**src/rtl/mult_pkg.sv**
```systemverilog
// Shared definitions for the sequential shift-add multiplier.
package mult_pkg;

  typedef enum logic [1:0] {
    IDLE = 2'd0,
    RUN  = 2'd1,
    DONE = 2'd2
  } state_e;

  localparam int DEF_WIDTH = 8;
  localparam int CNT_W     = $clog2(DEF_WIDTH + 1);

  // Step-counter width for an arbitrary operand width (must count down from w).
  function automatic int cnt_width(input int w);
    return $clog2(w + 1);
  endfunction

endpackage

```
**src/rtl/add_n.sv**
```systemverilog
// N-bit ripple-carry adder, generalisation of the 4-bit adder cell.
module add_n #(
  parameter int N = 4
) (
  input  logic         carryin,
  input  logic [N-1:0] X,
  input  logic [N-1:0] Y,
  output logic [N-1:0] S,
  output logic         carryout
);

  logic [N:0] c;

  always_comb begin
    S    = '0;
    c    = '0;
    c[0] = carryin;
    for (int unsigned i = 0; i < N; i++) begin
      S[i]   = X[i] ^ Y[i] ^ c[i];
      c[i+1] = (X[i] & Y[i]) | (c[i] & (X[i] ^ Y[i]));
    end
    carryout = c[N];
  end

endmodule

```
**src/rtl/mult_seq.sv**
```systemverilog
// Sequential shift-add multiplier: one WIDTH-bit adder reused for WIDTH steps,
// unsigned or two's-complement operands selected per operation.
module mult_seq
  import mult_pkg::*;
#(
  parameter int WIDTH     = 8,
  parameter bit SIGNED_EN = 1'b1
) (
  input  logic               clk,
  input  logic               rst,
  input  logic               start,
  input  logic               signed_mode,
  input  logic [WIDTH-1:0]   a,
  input  logic [WIDTH-1:0]   b,
  output logic               busy,
  output logic               done,
  output logic [2*WIDTH-1:0] product
);

  localparam int CW = cnt_width(WIDTH);

  state_e             state_q;
  logic [WIDTH-1:0]   mcand_q, mplier_q, acc_hi_q;
  logic [CW-1:0]      cnt_q;
  logic               neg_q, busy_q, done_q;
  logic [2*WIDTH-1:0] product_q;

  logic               sgn_en_d, neg_d;
  logic [WIDTH-1:0]   a_abs_d, b_abs_d, addend_d, sum_s_d;
  logic               sum_co_d;
  logic [2*WIDTH-1:0] mag_d, product_d;

  // Magnitudes of the operands; the most-negative value maps to 2^(WIDTH-1).
  always_comb begin
    sgn_en_d = signed_mode && SIGNED_EN;
    a_abs_d  = (sgn_en_d && a[WIDTH-1]) ? (~a + 1'b1) : a;
    b_abs_d  = (sgn_en_d && b[WIDTH-1]) ? (~b + 1'b1) : b;
    neg_d    = sgn_en_d && (a[WIDTH-1] ^ b[WIDTH-1]);
    addend_d = mplier_q[0] ? mcand_q : '0;
  end

  add_n #(.N(WIDTH)) u_add (
    .carryin (1'b0),
    .X       (acc_hi_q),
    .Y       (addend_d),
    .S       (sum_s_d),
    .carryout(sum_co_d)
  );

  // Zero magnitude is never negated, so no negative-zero artefact can appear.
  always_comb begin
    mag_d     = {acc_hi_q, mplier_q};
    product_d = (neg_q && (|mag_d)) ? (~mag_d + 1'b1) : mag_d;
  end

  always_ff @(posedge clk or posedge rst) begin
    if (rst) begin
      state_q   <= IDLE;
      mcand_q   <= '0;
      mplier_q  <= '0;
      acc_hi_q  <= '0;
      cnt_q     <= '0;
      neg_q     <= 1'b0;
      busy_q    <= 1'b0;
      done_q    <= 1'b0;
      product_q <= '0;
    end else begin
      done_q <= 1'b0;
      case (state_q)
        IDLE: begin
          if (start) begin
            mcand_q  <= a_abs_d;
            mplier_q <= b_abs_d;
            acc_hi_q <= '0;
            cnt_q    <= CW'(WIDTH);
            neg_q    <= neg_d;
            busy_q   <= 1'b1;
            state_q  <= RUN;
          end
        end
        RUN: begin
          {acc_hi_q, mplier_q} <= {sum_co_d, sum_s_d, mplier_q[WIDTH-1:1]};
          cnt_q                <= cnt_q - 1'b1;
          if (cnt_q == CW'(1)) state_q <= DONE;
        end
        DONE: begin
          product_q <= product_d;
          done_q    <= 1'b1;
          busy_q    <= 1'b0;
          state_q   <= IDLE;
        end
        default: begin
          busy_q  <= 1'b0;
          state_q <= IDLE;
        end
      endcase
    end
  end

  assign busy    = busy_q;
  assign done    = done_q;
  assign product = product_q;

endmodule
```
**config.mk**
```make
export PLATFORM = asap7
export DESIGN_NAME = mult_seq
export DESIGN_NICKNAME = d
export VERILOG_FILES = /design/src/rtl/mult_pkg.sv /design/src/rtl/add_n.sv /design/src/rtl/mult_seq.sv
export SDC_FILE = /design/constraint.sdc
export NUM_CORES = 1
export LEC_CHECK = 0
export BUFFER_PORTS_ARGS = -buffer_cell BUFx2_ASAP7_75t_R
export CAP_MARGIN = 20
export CORE_AREA = 2.5 2.5 11.8 12
export CORNER = BC
export DETAILED_ROUTE_END_ITERATION = 8
export DIE_AREA = 0 0 14.3 14.5
export PLACE_DENSITY = 0.81
export SLEW_MARGIN = 20
export SYNTH_ARGS = -nofsm -noshare
export SYNTH_HDL_FRONTEND = slang
export SYNTH_SLANG_ARGS = --single-unit
export TNS_END_PERCENT = 1
```
**constraint.sdc**
```tcl
# times in ps, capacitances in fF
create_clock -name clk -period 340 [get_ports clk]
set_input_delay 68 -clock clk [delete_from_list [all_inputs] [get_ports clk]]
set_output_delay 68 -clock clk [all_outputs]
set_load 0.5 [all_outputs]
```
==> flow_summary.yaml <==
outcome:
  outcome: "complete, no violations"
floorplan:
  ios: 38
  start_util_pct: 53.7
  rows: 34
  dieHeight_um: 14.5
  core_area_um2: 84.8
  die_w_um: 14.3
  die_area_um2: 207
critical_path:
  r2r_cells: 14
  slowest_stage: "DFFASRHQNx1"
  r2r-start: "mplier_q[0]$_DFFE_PP0P_"
  critPathKind: "reg -> reg"
  crit_path_frequent_cell: "FAx1"
  worstPathMaxFanout: 4
  worst_setup_path_start_kind: "flip-flop"
  path_cells: "OR3x1 -> FAx1 -> INVx1 -> FAx1 -> INVx1 -> FAx1 -> INVx1 -> FAx1 -> INVx1 -> FAx1 -> INVx1 -> FAx1 -> FAx1 -> OAI22x1"
  cp.arrival_ps: 351
  r2r_end: "acc_hi_q[6]$_DFFE_PP0P_"
  critPathRequiredTime_ps: 367
  slowest_delay_ps: 53
  endpoint_kind: "flip-flop"
  r2r_slack_ps: 15
drt:
  drt_first_pass_iters: 4
  vias: 3184
  routed_via_density: 6.63
  ant_nets: 0
  first_iter_violations: 63
  wl_per_cell_um: 1.77
  drc: 0
  drt_wl_total_um: 849
clocking:
  tritoncts.num_buffers: 5
  clockRootBuffer: "BUFx2"
  postCtsHoldBufs: 0
  cts.clk_slew.worst_paths_ps: 29
  clk_latency_ps: 41
  htree_levels: 2
  ctsResizeCount: 0
  clk_path_buf_depth: 2
  cts_tree: "built"
  clock_sinks: 49
cells_and_area:
  drive_above_1_share_pct: 32.0
  final_cell_mix: "DFFASRHQNx1, TIEHIx1, INVx1, BUFx2"
  final_core_util_pct: 61.5
  fillers: 465
  layout.nets: 438
  syn2layout_area_growth_pct: 14.5
  stdcell_count: 480
  antenna_cells: 0
  postLayoutCellArea_um2: 52.1
timing:
  timing.final.crit_share_pct: 95.5
  setup_viol: 0
  finalHoldViolCount: 0
  relSlewSlack_pct: 65.9
  finalMaxSlewViolations: 0
  fin_ws_ps: 15.3
  worst_pin_slew_ps: 109
  fin_setup_tns_ps: 0
  fin_worst_skew_ps: 3.50
  fmax_mhz: 3080
  rsz0062_at_grt: "yes"
  fin_crit_ps: 325
synth:
  syn_inst: 328
  synthFlopType: "DFFASRHQNx1"
  synth_area_um2: 45.5
  post_synth_num_cell_types: 35
  yosys_register_bits: 49
  ys_seq_area_share_pct: 40.8
  synthArstFlopShare_pct: 100
  yosysWarningCount: 1
  synth_area_per_cell_um2: 0.139
min_path:
  hold_end: "mcand_q[7]$_DFFE_PP0P_"
  hold_depth: 1
  min_from: "mcand_q[7]$_DFFE_PP0P_"
  hp-class: "reg -> reg"
global_routing:
  grt-ovfl-total: 0
  grt_max_degree: 50
  track_usage_pct: 4.97
  first_global_vias: 2878
  grt_pass1_wl_um: 1390
pwr:
  p_leak_nw: 25.7
  p_per_area_nw_per_um2: 24000
  vdd_drop_max_mv: 5.70
place:
  portBuffers: 37
  pre_cts_ws_ps: 14.6
  hpwl_um: 668
  gp_congestion: 0.549
  placed_cells: 471
  post_dp_cell_area_um2: 51.5
job:
  max_cap_violations: 0
## cell families after synthesis
family,after synthesis,share of synthesized area (%)
simple gates,105,21.2
buf+inv,68,8.46
fa+ha+maj,7,3.14
other cells,1,0.0961
compound gates,84,21.4
flops,49,40.8
xor+xnor,14,4.93
## cells in the mapped netlist, types with 9 or more instances
cell type	number	area [µm²]
AND2x2	14	1.22
OAI21x1	10	1.17
BUFx2	12	0.875
AND3x1	17	1.49
NAND2x1	17	1.49
OR3x1	23	2.01
OA21x2	12	1.22
INVx1	46	2.01
DFFASRHQNx1	49	18.6
AO21x1	23	2.01
OA211x2	14	1.63
AO32x1	9	1.05
## power breakdown
| part | total, mW | internal (mW) | switching [mW] |
|---|---|---|---|
| sequential | 0.456 | 0.365 | 0.0907 |
| clock | 0.0955 | 0.0312 | 0.0643 |
| combinational | 0.701 | 0.369 | 0.332 |
| total | 1.25 | 0.766 | 0.487 |
## worst max path at each step
stage,startpoint,end,slack (ps),cells past startpoint
detailed placement,mplier_q[0]$_DFFE_PP0P_,acc_hi_q[6]$_DFFE_PP0P_,15,14
finish,mplier_q[0]$_DFFE_PP0P_,acc_hi_q[6]$_DFFE_PP0P_,15,14
global placement,mplier_q[0]$_DFFE_PP0P_,acc_hi_q[6]$_DFFE_PP0P_,18,14
global route,mplier_q[0]$_DFFE_PP0P_,acc_hi_q[6]$_DFFE_PP0P_,-3,14
CTS,mplier_q[0]$_DFFE_PP0P_,acc_hi_q[6]$_DFFE_PP0P_,10,14
floorplan,mplier_q[0]$_DFFE_PP0P_,acc_hi_q[6]$_DFFE_PP0P_,2,15
## critical path, delay by kind of cell, from the launching register on
family | cells | cell delay (ps)
flip-flops | 1 | 53
adder cells (fa/ha/maj) | 7 | 150
AO/OA/AOI/OAI | 1 | 14
buffers and inverters | 5 | 64
AND/OR/NAND/NOR | 1 | 29
## final cells by class
type	instances	area (µm²)	area share, %
clock buffer	8	0.583	1.12
inverter	48	2.13	4.08
multi-input combinational	210	23.1	44.2
sequential	49	18.6	35.6
tap	68	1.98	3.80
tie	49	2.14	4.11
timing repair buffer	48	3.66	7.02
## metrics by stage
stage | power [mW] | hold WS (ps)
finish | 1.25 | 40.9
global placement | 1.15 | 39.3
CTS | 1.25 | 40.8
detailed placement | 1.16 | 40.2
global route | 1.30 | 40.7
floorplan | 1.07 | 38.2
## routing by layer
metal	track usage (%)	wire [µm]	vias to the layer above
M7	0	0	-
M1	-	-	1232
M5	1.60	28	0
M2	10.8	306	1746
M4	1.76	91	20
M3	9.92	423	186
M6	0	0	0
## registers in the layout (all words and copies together), names as in the netlist
name      cells
mcand_q       8
neg_q         1
cnt_q         4
mplier_q      8
product      16
state_q       2
done          1
busy          1
acc_hi_q      8
## repair_timing
item,CTS,global route
hold endpoints to repair,0,0
setup endpoints to repair,0,1
setup buffers,0,1
No activity file was read; power rests on OpenSTA's default activity.
